File: config.mk
export PLATFORM = asap7
export DESIGN_NAME = bus_arbiter_flat
export DESIGN_NICKNAME = d
export VERILOG_FILES = /design/src/rtl/bus_arbiter_if.sv /design/src/rtl/bus_arbiter.sv /design/src/flat_wrapper.sv
export SDC_FILE = /design/constraint.sdc
export NUM_CORES = 1
export LEC_CHECK = 0
export BUFFER_PORTS_ARGS = -buffer_cell BUFx2_ASAP7_75t_R
export CELL_PAD_IN_SITES_DETAIL_PLACEMENT = 0
export CELL_PAD_IN_SITES_GLOBAL_PLACEMENT = 1
export CORE_AREA = 3 3 11.1 11.3
export CORNER = BC
export CTS_CLUSTER_DIAMETER = 30
export CTS_CLUSTER_SIZE = 14
export DETAILED_ROUTE_END_ITERATION = 6
export DIE_AREA = 0 0 14.1 14.3
export PLACE_DENSITY = 0.75
export SYNTH_ARGS = -nofsm -noshare
export SYNTH_HDL_FRONTEND = slang
export SYNTH_SLANG_ARGS = --single-unit
File: constraint.sdc
# times in ps, capacitances in fF
create_clock -name clk -period 145 [get_ports clk]
set_input_delay 29 -clock clk [delete_from_list [all_inputs] [get_ports clk]]
set_output_delay 29 -clock clk [all_outputs]
set_load 10 [all_outputs]
File: src/rtl/bus_arbiter_if.sv
// -----------------------------------------------------------------------------
// bus_arbiter_if
// Bundles the master-side request/strobe/data buses and the single slave-side
// bus that the arbiter multiplexes onto.
//
// Modports:
//   master : arbiter view. It samples the master requests and strobes and
//            drives the grants, the slave-side bus and the read-data broadcast.
//   slave  : environment view (masters plus slave), the mirror of master.
//
// Signals:
//   mst_req   [NUM_MST]    per-master request
//   mst_grant [NUM_MST]    one-hot-or-zero grant
//   mst_addr  [8*NUM_MST]  master i address in bits [8i+7:8i]
//   mst_wr    [NUM_MST]    per-master write strobe
//   mst_rd    [NUM_MST]    per-master read strobe
//   mst_wdata [8*NUM_MST]  master i write data in bits [8i+7:8i]
//   mst_rdata [8]          slave read data broadcast to all masters
//   slv_addr/slv_wr/slv_rd/slv_wdata  granted master's bus toward the slave
//   slv_rdata [8]          read data returned by the slave
// -----------------------------------------------------------------------------
interface bus_arbiter_if #(
    parameter int NUM_MST = 3
);
    logic [NUM_MST-1:0]   mst_req;
    logic [NUM_MST-1:0]   mst_grant;
    logic [8*NUM_MST-1:0] mst_addr;
    logic [NUM_MST-1:0]   mst_wr;
    logic [NUM_MST-1:0]   mst_rd;
    logic [8*NUM_MST-1:0] mst_wdata;
    logic [7:0]           mst_rdata;

    logic [7:0]           slv_addr;
    logic                 slv_wr;
    logic                 slv_rd;
    logic [7:0]           slv_wdata;
    logic [7:0]           slv_rdata;

    modport master (
        input  mst_req, mst_addr, mst_wr, mst_rd, mst_wdata, slv_rdata,
        output mst_grant, mst_rdata, slv_addr, slv_wr, slv_rd, slv_wdata
    );

    modport slave (
        output mst_req, mst_addr, mst_wr, mst_rd, mst_wdata, slv_rdata,
        input  mst_grant, mst_rdata, slv_addr, slv_wr, slv_rd, slv_wdata
    );
endinterface

File: src/rtl/bus_arbiter.sv
// -----------------------------------------------------------------------------
// bus_arbiter
// Three-master (CPU=0, DMA=1, debug=2) to one-slave bus arbiter. Ownership is
// held for as long as the owner keeps its request up; on release the bus is
// handed straight to the next pending requester without an idle cycle.
//
// Arbitration:
//   default build             : fixed priority 2 > 0 > 1
//   BUS_ARB_ROUND_ROBIN_EN     : first requester after the last owner in the
//                                cyclic order 0->1->2->0; the last-owner
//                                pointer restarts at master 0 after reset
//
// Ports:
//   clk            system clock, rising edge
//   rst            asynchronous active-low reset
//   bus            bus_arbiter_if.master (requests, strobes, grants, slave bus)
//   contention_cnt saturating count of cycles a request waited on another owner
//   bus_busy       high whenever any grant is set
// -----------------------------------------------------------------------------
module bus_arbiter #(
    parameter int NUM_MST = 3,
    parameter int CNT_W   = 8
) (
    input  logic             clk,
    input  logic             rst,
    bus_arbiter_if.master    bus,
    output logic [CNT_W-1:0] contention_cnt,
    output logic             bus_busy
);

    // state | meaning
    // IDLE  | no master owns the bus, all slave outputs forced to 0
    // OWN0  | CPU owns the bus
    // OWN1  | DMA owns the bus
    // OWN2  | debug owns the bus
    typedef enum logic [1:0] {
        IDLE = 2'd0,
        OWN0 = 2'd1,
        OWN1 = 2'd2,
        OWN2 = 2'd3
    } state_t;

    state_t             state;
    state_t             next_state;
    state_t             winner;
    logic [NUM_MST-1:0] grant;
    logic               contend;

    function automatic state_t owner_state(input logic [1:0] idx);
        case (idx)
            2'd0:    return OWN0;
            2'd1:    return OWN1;
            default: return OWN2;
        endcase
    endfunction

`ifdef BUS_ARB_ROUND_ROBIN_EN
    logic [1:0] last_owner;

    // Walk the cyclic order starting just after the last owner; the first
    // requester met wins.
    function automatic state_t pick_rr(input logic [NUM_MST-1:0] r,
                                       input logic [1:0]         last);
        state_t     w;
        logic [1:0] idx;
        w   = IDLE;
        idx = last;
        for (int k = 0; k < 3; k++) begin
            idx = (idx == 2'd2) ? 2'd0 : idx + 2'd1;
            if (w == IDLE && r[idx]) begin
                w = owner_state(idx);
            end
        end
        return w;
    endfunction

    always_comb begin
        winner = pick_rr(bus.mst_req, last_owner);
    end

    always_ff @(posedge clk or negedge rst) begin
        if (!rst) begin
            last_owner <= 2'd0;
        end else begin
            case (next_state)
                OWN0:    last_owner <= 2'd0;
                OWN1:    last_owner <= 2'd1;
                OWN2:    last_owner <= 2'd2;
                default: last_owner <= last_owner;
            endcase
        end
    end
`else
    function automatic state_t pick_fixed(input logic [NUM_MST-1:0] r);
        if (r[2]) begin
            return OWN2;
        end else if (r[0]) begin
            return OWN0;
        end else if (r[1]) begin
            return OWN1;
        end
        return IDLE;
    endfunction

    always_comb begin
        winner = pick_fixed(bus.mst_req);
    end
`endif

    always_ff @(posedge clk or negedge rst) begin
        if (!rst) begin
            state <= IDLE;
        end else begin
            state <= next_state;
        end
    end

    // On release the owner's own request bit is already 0, so the shared
    // winner naturally only considers the other masters, including any that
    // raised their request in this very cycle.
    always_comb begin
        next_state = state;
        case (state)
            IDLE:    next_state = winner;
            OWN0:    if (!bus.mst_req[0]) next_state = winner;
            OWN1:    if (!bus.mst_req[1]) next_state = winner;
            OWN2:    if (!bus.mst_req[2]) next_state = winner;
            default: next_state = IDLE;
        endcase
    end

    always_comb begin
        grant = '0;
        case (state)
            OWN0:    grant[0] = 1'b1;
            OWN1:    grant[1] = 1'b1;
            OWN2:    grant[2] = 1'b1;
            default: grant    = '0;
        endcase
    end

    assign bus.mst_grant = grant;
    assign bus_busy      = |grant;
    assign bus.mst_rdata = bus.slv_rdata;

    // Only the granted master's lanes are selected, so strobes from waiting
    // masters can never leak onto the slave side.
    always_comb begin
        bus.slv_addr  = 8'h00;
        bus.slv_wr    = 1'b0;
        bus.slv_rd    = 1'b0;
        bus.slv_wdata = 8'h00;
        for (int i = 0; i < NUM_MST; i++) begin
            if (grant[i]) begin
                bus.slv_addr  = bus.mst_addr[8*i +: 8];
                bus.slv_wr    = bus.mst_wr[i];
                bus.slv_rd    = bus.mst_rd[i];
                bus.slv_wdata = bus.mst_wdata[8*i +: 8];
            end
        end
    end

    assign contend = (|grant) && (|(bus.mst_req & ~grant));

    always_ff @(posedge clk or negedge rst) begin
        if (!rst) begin
            contention_cnt <= '0;
        end else if (contend && (contention_cnt != {CNT_W{1'b1}})) begin
            contention_cnt <= contention_cnt + 1'b1;
        end
    end

endmodule

File: src/flat_wrapper.sv
// flat-port wrapper written by rule: the top's interface ports become plain ports
module bus_arbiter_flat 
#(
    parameter int NUM_MST = 3,
    parameter int CNT_W   = 8
)
  (clk, rst, contention_cnt, bus_busy, bus_mst_req, bus_mst_addr, bus_mst_wr, bus_mst_rd, bus_mst_wdata, bus_slv_rdata, bus_mst_grant, bus_mst_rdata, bus_slv_addr, bus_slv_wr, bus_slv_rd, bus_slv_wdata);
  bus_arbiter_if #(.NUM_MST(NUM_MST)) bus_i ();
  input  logic clk;
  input  logic rst;
  output logic [CNT_W-1:0] contention_cnt;
  output logic bus_busy;
  input wire logic [$bits(bus_i.mst_req)-1:0] bus_mst_req;
  input wire logic [$bits(bus_i.mst_addr)-1:0] bus_mst_addr;
  input wire logic [$bits(bus_i.mst_wr)-1:0] bus_mst_wr;
  input wire logic [$bits(bus_i.mst_rd)-1:0] bus_mst_rd;
  input wire logic [$bits(bus_i.mst_wdata)-1:0] bus_mst_wdata;
  input wire logic [$bits(bus_i.slv_rdata)-1:0] bus_slv_rdata;
  output wire logic [$bits(bus_i.mst_grant)-1:0] bus_mst_grant;
  output wire logic [$bits(bus_i.mst_rdata)-1:0] bus_mst_rdata;
  output wire logic [$bits(bus_i.slv_addr)-1:0] bus_slv_addr;
  output wire logic [$bits(bus_i.slv_wr)-1:0] bus_slv_wr;
  output wire logic [$bits(bus_i.slv_rd)-1:0] bus_slv_rd;
  output wire logic [$bits(bus_i.slv_wdata)-1:0] bus_slv_wdata;
  assign bus_i.mst_req = bus_mst_req;
  assign bus_i.mst_addr = bus_mst_addr;
  assign bus_i.mst_wr = bus_mst_wr;
  assign bus_i.mst_rd = bus_mst_rd;
  assign bus_i.mst_wdata = bus_mst_wdata;
  assign bus_i.slv_rdata = bus_slv_rdata;
  assign bus_mst_grant = bus_i.mst_grant;
  assign bus_mst_rdata = bus_i.mst_rdata;
  assign bus_slv_addr = bus_i.slv_addr;
  assign bus_slv_wr = bus_i.slv_wr;
  assign bus_slv_rd = bus_i.slv_rd;
  assign bus_slv_wdata = bus_i.slv_wdata;
  bus_arbiter #(.NUM_MST(NUM_MST), .CNT_W(CNT_W)) u_core (.clk(clk), .rst(rst), .bus(bus_i), .contention_cnt(contention_cnt), .bus_busy(bus_busy));
endmodule
After elaboration in Yosys (flattened, before gate mapping)
Index checks and enable logic that the tools add are counted.

storage, ports and cells
  word-level logic and storage cells = 44
  output and inout bits = 38
  input port bits = 67
  register bits = 10

operators by class
  reduce and logical (&&, ||, !) cells = 6
  bitwise gates (word level) = 2
  add/sub/neg operators = 1
  mux-type cells = 26
  equal/unequal tests = 7

operators by type and width
  operator             number
  $mux 8               6
  $mux 2               7
  $mux 1               12
  $add 8x1->8 const B  1
  $ne 8x8->1 const B   1
  $pmux 2 s4           1
  $ne 2x2->1 const B   3
  $reduce_or 3->1      2
  $eq 2x2->1 const B   2
  $and 3x3->3          1
  $not 3->3            1
  $reduce_and 3->1     1
  $eq 2x1->1 const B   1
  $logic_and 1x1->1    2
  $logic_not 2->1      1

Depth between registers and ports, before layout
Gate-level depths: netlist of the first run.

  depth in word-level cells = 7
  mapped depth = 6

Least setup slack after synthesis of the first run
Ideal clock, no wire load.

  kind = register -> output
  start = register u_core.state[0]
  end = output port bus_slv_addr[5]
  cell stages (with the launch flop) = 5
  required time = 116.0 ps
  arrival = 170.6 ps
  slack = -54.6 ps
  cell sequence = DFFASRHQNx1 INVx1 AND2x2 BUFx2 AO22x1

on the way
  word-level cells in the longest chain between the ends = 5
  elaborated cells between the ends (all ways) = 9
  classes of those cells = eq/ne (3); mux (6)

RTL lines
  element                     RTL line            RTL
  from (decl)                 bus_arbiter.sv:43   state_t state;
  from (signal assigned)      bus_arbiter.sv:114  state <= next_state;
  $eq 2x1->1                  bus_arbiter.sv:134  case (state)
  $mux 1                      bus_arbiter.sv:134
  named net bus_mst_grant[0]  flat_wrapper.sv:19  output wire logic [$bits(bus_i.mst_grant)-1:0] bus_mst_grant;
  $mux 8 (3 in a row)         bus_arbiter.sv:154  if (grant[i]) begin
  to (decl)                   flat_wrapper.sv:21  output wire logic [$bits(bus_i.slv_addr)-1:0] bus_slv_addr;

The timed path passes the listed nets, and every way through them passes these cells.

Final worst setup path of the first run
  start = register u_core.state[0]
  end = output port bus_slv_addr[0]

on the way
  word-level cells in the longest chain between the ends = 5
  elaborated cells between the ends (all ways) = 9
  classes of those cells = eq/ne (3); mux (6)

RTL lines
  element              RTL line
  $eq 2x1->1           bus_arbiter.sv:134
  $mux 1               bus_arbiter.sv:134
  $mux 8 (2 in a row)  bus_arbiter.sv:154
  $mux 8 *             bus_arbiter.sv:154

Mark *: on every way between the ends. The rest lies on a longest branch, timed or not.

==> results of run 1 <==
## state kept, by name, indices dropped and copies added, names as in the netlist
name / cells
u_core.state: 2
u_core.contention_cnt: 8
## per-layer routing
| metal | part of all wire | track usage | vias to the layer above |
|---|---|---|---|
| M4 | 0.21 | 0.0387 | 62 |
| M2 | 0.29 | 0.0657 | 797 |
| M7 | 0 | 0 | - |
| M6 | 0 | 0.000612 | 0 |
| M1 | - | - | 664 |
| M5 | 0.12 | 0.0314 | 4 |
| M3 | 0.37 | 0.0643 | 127 |
## power breakdown
group          switching (mW)  internal, mW  leakage, nW
sequential             0.0285         0.151         1.23
combinational           0.431         0.392         19.0
clock                  0.0343        0.0279        0.130
total                   0.493         0.571         20.4
## final cells by class
type	instances	area (µm²)	area share
Timing Repair Buffer	124	12.4	0.416
Multi-Input combinational cell	88	10.6	0.354
Sequential cell	10	3.79	0.127
Tap cell	58	1.69	0.0567
Inverter	13	0.729	0.0244
Tie cell	10	0.437	0.0147
Clock buffer	3	0.219	0.00733
## cells by family (layout without fill, tap and decap cells)
kind of cell             count (synthesis)  in the layout
AO/OA/AOI/OAI                           46             46
AND/OR/NAND/NOR                         37             38
buffers and inverters                   30            140
flip-flops                              10             10
XOR/XNOR                                 3              3
adder cells (fa/ha/maj)                  1              1
other                                    1             10
## worst max-delay path: stages, from the launching register on
cell and delay (ps):
DFFASRHQNx1 43, BUFx3 20, INVx3 11, BUFx6f 17, AO21x1 16, AO22x2 19, BUFx6f 16
## stage by stage
step | area, µm² | std cells | TNS (ps)
floorplan | 16.0 | 137 | -415
global placement | 24.6 | 288 | -756
detailed placement | 24.6 | 288 | -777
CTS | 29.5 | 304 | -1381
global route | 29.8 | 306 | -1560
finish | 29.8 | 306 | -1389
## how the worst max path moves through the flow
stage	startpoint	endpoint	depth (start not counted)
2_1_floorplan	u_core.state[0]	bus_slv_wdata[0]	4
3_3_place_gp	u_core.state[0]	bus_slv_addr[5]	5
3_5_place_dp	u_core.state[0]	bus_slv_addr[5]	5
4_1_cts	u_core.state[0]	bus_slv_addr[7]	6
5_1_grt	u_core.state[0]	bus_slv_addr[6]	6
6_report	u_core.state[0]	bus_slv_addr[0]	6
## cells in the mapped netlist (all sizes together) (2+ instances only)
cell / instances
AND2: 20
AO21: 20
AO22: 19
BUF: 17
INV: 13
DFFASRHQN: 10
NOR2: 5
AOI21: 4
AND4: 3
XNOR2: 3
OR3: 2
OR4: 2
## what timing repair did
item,CTS,global route
endpoints found under the setup margin,37,38
hold buffers,1,0
pin swaps,17,6
resized for setup,121,7
setup buffers,8,3
hold endpoints to repair,9,0
cloned,4,0
==> flow_summary.toml, run 1 <==
[yosys]
synthCells = 128
synth.distinct_cells = 26
synth-async-reset-ratio = 1.00
synth.top_cells.by_area = "DFFASRHQNx1 25%, AO22x1 16%, AND2x2 12%"
synth_compound_area_frac = 0.339
synth_seq_cells = 10
synth_comb_area_leader = "compound AO/OA/AOI/OAI gates"
yosys_warnings = 1
synth-xor-area-share = 0.0349
syn_avg_cell_area_um2 = 0.117
syn_area_um2 = 15.0
synth_top_area_cell = "DFFASRHQNx1"
synthAdderAreaFrac = 0.00873
synth-main-ff-cell = "DFFASRHQNx1"
synth_top_area_frac = 0.252
synth-simple-area-share = 0.233
yosysSeqAreaShare = 0.252

[final_layout]
finish.net_count = 317
drive_above_1_share = 0.742
antenna_cells = 0
areaGrowthSynthToFinish_pct = 98.4
post-route-util = 0.474
fillers = 348
most-common-layout-cells = "62 x BUFx2, 34 x BUFx6f, 26 x BUFx3, 20 x AO21x1, 19 x AO22x2"
final_common_cell = "BUFx2"

[grt]
overflow = 0
grtUsageTotal = 0.0398
grt_max_degree = 11
grt_pass1_vias = 1679
grt_pass1_wl_um = 988

[detailed_routing]
wl_m2_um = 194
routed-via-count = 1654
wl_per_cell_um = 2.19
post_drt_via_cell_ratio = 5.41
firstDrtPassIters = 4
drt_wl_total_um = 669
drtAntennaViolNets = 0
drc = 0
drtIter0Drc = 22
wl_m4_um = 143
m3_length_um = 248

[timing]
slew_violations = 0
worst_pin_slew_ps = 33.1
relSlewSlack = 0.896
fin_crit_sh = 1.41
whs_ps = 9.71
max_freq_mhz = 4880
finalSetupViolCount = 31
worst_slack_ps = -60.1
hold_viol_final = 0
rsz0062_at_grt = "yes"
layout_min_cycle_time_ps = 205
skew_ps = 2.01

[setup_path]
cp.arrival_ps = 176
r2r_start = "u_core.state[0]"
endpoint_kind = "output port"
cp-start-kind = "flip-flop"
required_ps = 116
r2r_end = "u_core.contention_cnt[4]"
reg2reg_depth = 6
path_max_fanout = 9
r2r_setup_slack_ps = -39
worstSetupPathType = "reg2out"

[placement]
numPortBuffers = 88
dp_hpwl_um = 558
gp_congestion = 0.491
dp_worst_setup_slack_ps = -32.5

[die]
rows = 29
core_um2 = 63.0
dieWidth_um = 14.1
die_area_um2 = 202
die_height_um = 14.3
start_util = 0.239
ioPinCount = 105

[cts]
cts_tree = "built"
cts_sinks = 10
cts-root-buf = "BUFx2"
clock_path_buffers = 2
clkTransAtPathRegs_ps = 14
cts_buffers = 3
worstSkewPairLatency_ps = 29
cts_max_level = 1

[power_and_ir_drop]
p_total_mw = 1.06
power-per-cell-area_mw_per_mm2 = 35700
ir_worst_vdd_uv = 7850
p_leak_nw = 20.4

[status]
violations = "setup timing"
status = "finished with violations"

[run]
cap_violations = 0

[hold_path]
hold_path.class = "in2async"
(Power assumes the default switching activity.)
==> run 2: changes to the inputs <==
--- a/config.mk
+++ b/config.mk
@@ -14,6 +14,7 @@
 export CTS_CLUSTER_SIZE = 14
 export DETAILED_ROUTE_END_ITERATION = 6
 export DIE_AREA = 0 0 14.1 14.3
+export MAX_ROUTING_LAYER = M5
 export PLACE_DENSITY = 0.75
 export SYNTH_ARGS = -nofsm -noshare
 export SYNTH_HDL_FRONTEND = slang
==> run 2 against run 1 <==
  * Cell area increased by 0.34%
  * First-iteration DRC count decreased by 82%
  * The flow still finishes with violations (setup timing)
  * Sequential cell count unchanged
  * Critical path type unchanged
==> flow_summary.toml, run 2 (synthesis results as in run 1) <==
[timing]
finalSetupViolCount = 34
slew_violations = 0
whs_ps = 8.61
hold_viol_final = 0
rsz0062_at_grt = "yes"
layout_min_cycle_time_ps = 203
skew_ps = 2.01
finalSetupTns_ps = -1368
max_freq_mhz = 4930
worst_slack_ps = -57.7
worst_pin_slew_ps = 35.8
relSlewSlack = 0.888
fin_crit_sh = 1.40

[final_layout]
post-route-util = 0.475
areaGrowthSynthToFinish_pct = 99.1
most-common-layout-cells = "62 x BUFx2, 33 x BUFx6f, 33 x BUFx3, 20 x AO21x1, 19 x AO22x2"
drive_above_1_share = 0.752
regMostFlops = "u_core.contention_cnt"
multiInputGateArea_um2 = 10.2
regArea_um2 = 3.79
antenna_cells = 0
layout.cells.non_filler = 312
finish.net_count = 322
fillers = 331
reg.largest.list = "u_core.contention_cnt (8), u_core.state (2)"
final_common_cell = "BUFx2"
largest_reg_flops = 8

[grt]
grt_max_degree = 20
grt_pass1_wl_um = 978
grtUsageTotal = 0.0511
grt_pass1_vias = 1640
overflow = 0

[detailed_routing]
drtAntennaViolNets = 0
wl_m2_um = 214
drtIter0Drc = 4
post_drt_via_cell_ratio = 5.39
wl_per_cell_um = 2.18
drt_wl_total_um = 679
wl_m4_um = 123
m3_length_um = 266
routed-via-count = 1682
drc = 0
firstDrtPassIters = 2

[cts]
cts_max_level = 1
clkTransAtPathRegs_ps = 16
worstSkewPairLatency_ps = 29
cts_buffers = 3
cts_sinks = 10
cts_tree = "built"
cts-root-buf = "BUFx2"
clock_path_buffers = 2

[power_and_ir_drop]
p_leak_nw = 20.0
power-per-cell-area_mw_per_mm2 = 38000
ir_worst_vdd_uv = 7810

[die]
die_height_um = 14.3
ioPinCount = 105
start_util = 0.239
rows = 29
core_um2 = 63.0
dieWidth_um = 14.1
die_area_um2 = 202

[setup_path]
r2r_setup_slack_ps = -33
worstPathCellList = "BUFx6f, AND2x2, AO21x1, AO22x2, BUFx6f"
cp-start-kind = "flip-flop"
slowest_stage = "DFFASRHQNx1"
path_max_fanout = 12
path_common_cell = "BUFx6f"
max_stage_delay_ps = 54
path_buf_inv = 2
required_ps = 116
critical_path.top_delay_family = "flip-flops"
endpoint_kind = "output port"
worstSetupPathType = "reg2out"
cp.arrival_ps = 174

[placement]
dp_hpwl_um = 558
dp_worst_setup_slack_ps = -31.9
placed_cells = 288
gp_congestion = 0.511
numPortBuffers = 88

[status]
status = "finished with violations"
violations = "setup timing"

[hold_path]
hold_path.class = "in2async"

[run]
cap_violations = 0
-- run 2: final timing paths --
kind,cells after the start,endpoint,from
max,5,bus_slv_addr[0],u_core.state[0]
min,2,u_core.contention_cnt[4],rst
max reg2reg,5,u_core.contention_cnt[4],u_core.state[0]
min reg2reg,2,u_core.contention_cnt[7],u_core.contention_cnt[6]
max in group asynchronous,2,u_core.contention_cnt[6],rst
min in group clk,2,u_core.state[1],bus_mst_req[0]
-- run 2: layout make-up --
type | instances | area share
timing repair buffer | 128 | 0.422
multi-input combinational | 89 | 0.342
sequential | 10 | 0.127
tap | 58 | 0.0565
inverter | 13 | 0.0248
tie | 10 | 0.0146
clock buffer | 4 | 0.0132
-- run 2: stage by stage --
stage,cell area [µm²],power (mW)
global route,29.9,1.17
global placement,24.6,0.839
detailed placement,24.6,0.842
CTS,28.6,1.10
finish,29.9,1.14
floorplan,16.0,0.675
-- run 2: repair_timing --
item | 4_1_cts | 5_1_grt
hold buffers | 1 | 0
setup endpoints to repair | 37 | 38
hold endpoints to repair | 10 | 0
gates cloned | 1 | 2
pin swaps | 1 | 7
setup buffers | 8 | 8
resized for setup | 100 | 12
-- run 2: layer usage --
metal	global-route usage	up-vias	part of all wire
M1	-	675	-
M2	0.0713	826	0.32
M3	0.0647	116	0.39
M4	0.0324	65	0.18
M5	0.0281	0	0.11
M6	-	0	0
M7	-	-	0
-- run 2: power by group --
group          internal [mW]  total [mW]  switching [mW]
Clock                 0.0585      0.0964          0.0379
Combinational          0.418       0.864           0.445
Sequential             0.150       0.177          0.0270
Total                  0.627        1.14           0.510
==> run 3: changes to the inputs <==
--- a/config.mk
+++ b/config.mk
@@ -16,6 +16,7 @@
 export DIE_AREA = 0 0 14.1 14.3
 export MAX_ROUTING_LAYER = M5
 export PLACE_DENSITY = 0.75
+export REMOVE_ABC_BUFFERS = 1
 export SYNTH_ARGS = -nofsm -noshare
 export SYNTH_HDL_FRONTEND = slang
 export SYNTH_SLANG_ARGS = --single-unit
==> run 3 against run 2 <==
  * The flow still finishes with violations (setup timing)
  * Global-route usage about the same
  * Highest routed layer unchanged
  * Sequential cell count unchanged
  * Final cell count is 1.6% lower
  * Utilization is 0.069 points lower
  * Critical path type unchanged
  * Sequential share of layout area hardly changed
  * Clock power shrank 1%
  * Wire length up 3.2%
  * Hold slack improved by 0.87 ps
==> flow_summary.toml, run 3 (synthesis results as in run 1) <==
[setup_path]
r2r_setup_slack_ps = -44
worstSetupPathType = "reg2out"
worstPathCellList = "BUFx3, AND2x2, AO21x1, AO22x2, BUFx6f"
cp.depth = 5
path_buf_inv = 2
slowest_stage = "DFFASRHQNx1"
endpoint_kind = "output port"
path_max_fanout = 7
max_stage_delay_ps = 52
required_ps = 116
cp.arrival_ps = 176
reg2reg_depth = 6
cp-start-kind = "flip-flop"
critical_path.top_delay_family = "flip-flops"

[final_layout]
regMostFlops = "u_core.contention_cnt"
drive_above_1_share = 0.755
largest_reg_flops = 8
finish.net_count = 317
areaGrowthSynthToFinish_pct = 98.8
fillers = 346
antenna_cells = 0
most-common-layout-cells = "62 x BUFx2, 31 x BUFx6f, 28 x BUFx3, 20 x AO21x1, 18 x AO22x2"
final_common_cell = "BUFx2"
reg.largest.list = "u_core.contention_cnt (8), u_core.state (2)"

[detailed_routing]
wl_per_cell_um = 2.28
firstDrtPassIters = 2
routed-via-count = 1702
drc = 0
post_drt_via_cell_ratio = 5.54
drt_wl_total_um = 701
drtIter0Drc = 28
drtAntennaViolNets = 0

[timing]
layout_min_cycle_time_ps = 205
whs_ps = 9.48
fin_crit_sh = 1.41
skew_ps = 1.45
slew_violations = 0
worst_pin_slew_ps = 38.5
max_freq_mhz = 4880
worst_slack_ps = -59.9
hold_viol_final = 0
rsz0062_at_grt = "yes"
relSlewSlack = 0.880
finalSetupViolCount = 32

[status]
status = "finished with violations"
violations = "setup timing"

[cts]
clkTransAtPathRegs_ps = 15
clock_path_buffers = 2
cts_buffers = 3
cts_tree = "built"
cts_max_level = 1
cts_sinks = 10
cts-root-buf = "BUFx2"
worstSkewPairLatency_ps = 29

[power_and_ir_drop]
p_int_mw = 0.617
p_comb_frac = 0.762
seqPwrFrac = 0.154
p_leak_nw = 20.0
p_sw_frac = 0.455
ir_worst_vdd_uv = 6730
switchingPower_mw = 0.515
p_total_mw = 1.13
p_clk_frac = 0.084
power-per-cell-area_mw_per_mm2 = 37900

[grt]
grt_use_m4 = 0.0332
grt_pass1_vias = 1698
m3_usage = 0.0637
overflow = 0
grt-busiest-layer = "M3"
grt_pass1_wl_um = 965
m2_usage = 0.0618
grtUsageTotal = 0.0508
grt_max_degree = 20

[run]
cap_violations = 0

[die]
core_um2 = 63.0
dieWidth_um = 14.1
ioPinCount = 105
die_height_um = 14.3
rows = 29
start_util = 0.239
die_area_um2 = 202

[hold_path]
hold_path.class = "in2async"

[placement]
dp_hpwl_um = 569
gp_congestion = 0.559
numPortBuffers = 88
run 3: cell count changes in the layout (fill, tap and decap cells not counted), moves of 2 or more:
cell,before,now
BUFx6f,33,31
AND2x4,3,5
BUFx3,33,28
AND2x2,18,16
BUFx4f,1,3
run 3: layout make-up:
cell class,count,area (µm²),area share
clock buffer,4,0.394,0.0132
tie,10,0.437,0.0146
tap,58,1.69,0.0566
inverter,13,0.773,0.0259
sequential,10,3.79,0.127
timing repair buffer,124,12.4,0.415
multi-input combinational,88,10.4,0.348
run 3: worst paths after layout:
kind                                                from                  endpoint
worst min-delay path                                 rst  u_core.contention_cnt[0]
max in group asynchronous                            rst  u_core.contention_cnt[6]
worst max-delay path                     u_core.state[0]           bus_slv_addr[4]
worst max register to register           u_core.state[0]  u_core.contention_cnt[4]
min in group clk                          bus_mst_req[1]           u_core.state[1]
worst min register to register  u_core.contention_cnt[3]  u_core.contention_cnt[3]
run 3: metrics by stage:
stage | instance area [µm²] | std cells | util | setup TNS, ps | setup slack (ps)
2_1_floorplan | 14.0 | 120 | - | -3288 | -131
3_3_place_gp | 24.0 | 286 | 0.381 | -695 | -29.3
3_5_place_dp | 24.0 | 286 | 0.381 | -764 | -32.2
4_1_cts | 28.7 | 304 | 0.456 | -1505 | -60.4
5_1_grt | 29.9 | 307 | 0.474 | -1661 | -65.5
6_report | 29.9 | 307 | 0.474 | -1478 | -59.9
run 3: power by group through the flow:
stage	registers [mW]	logic, mW	clock network [mW]
finish	0.175	0.863	0.0951
global route	0.177	0.890	0.0995
CTS	0.174	0.835	0.0968
detailed placement	0.176	0.640	0
global placement	0.175	0.637	0
floorplan	0.192	0.425	0
run 3: per-layer routing:
metal / wire length (µm) / share of wire / up-vias
M1: - / - / 665
M2: 196 / 0.28 / 834
M3: 285 / 0.41 / 120
M4: 112 / 0.16 / 83
M5: 106 / 0.15 / 0
M6: 0 / 0 / 0
M7: 0 / 0 / -
run 3: timing repair:
action,in CTS,in global routing
setup buffers,12,4
endpoints found under the hold margin,10,0
cloned,1,1
resized for setup,115,25
pin swaps,6,7
endpoints found under the setup margin,38,36
hold buffers,1,0
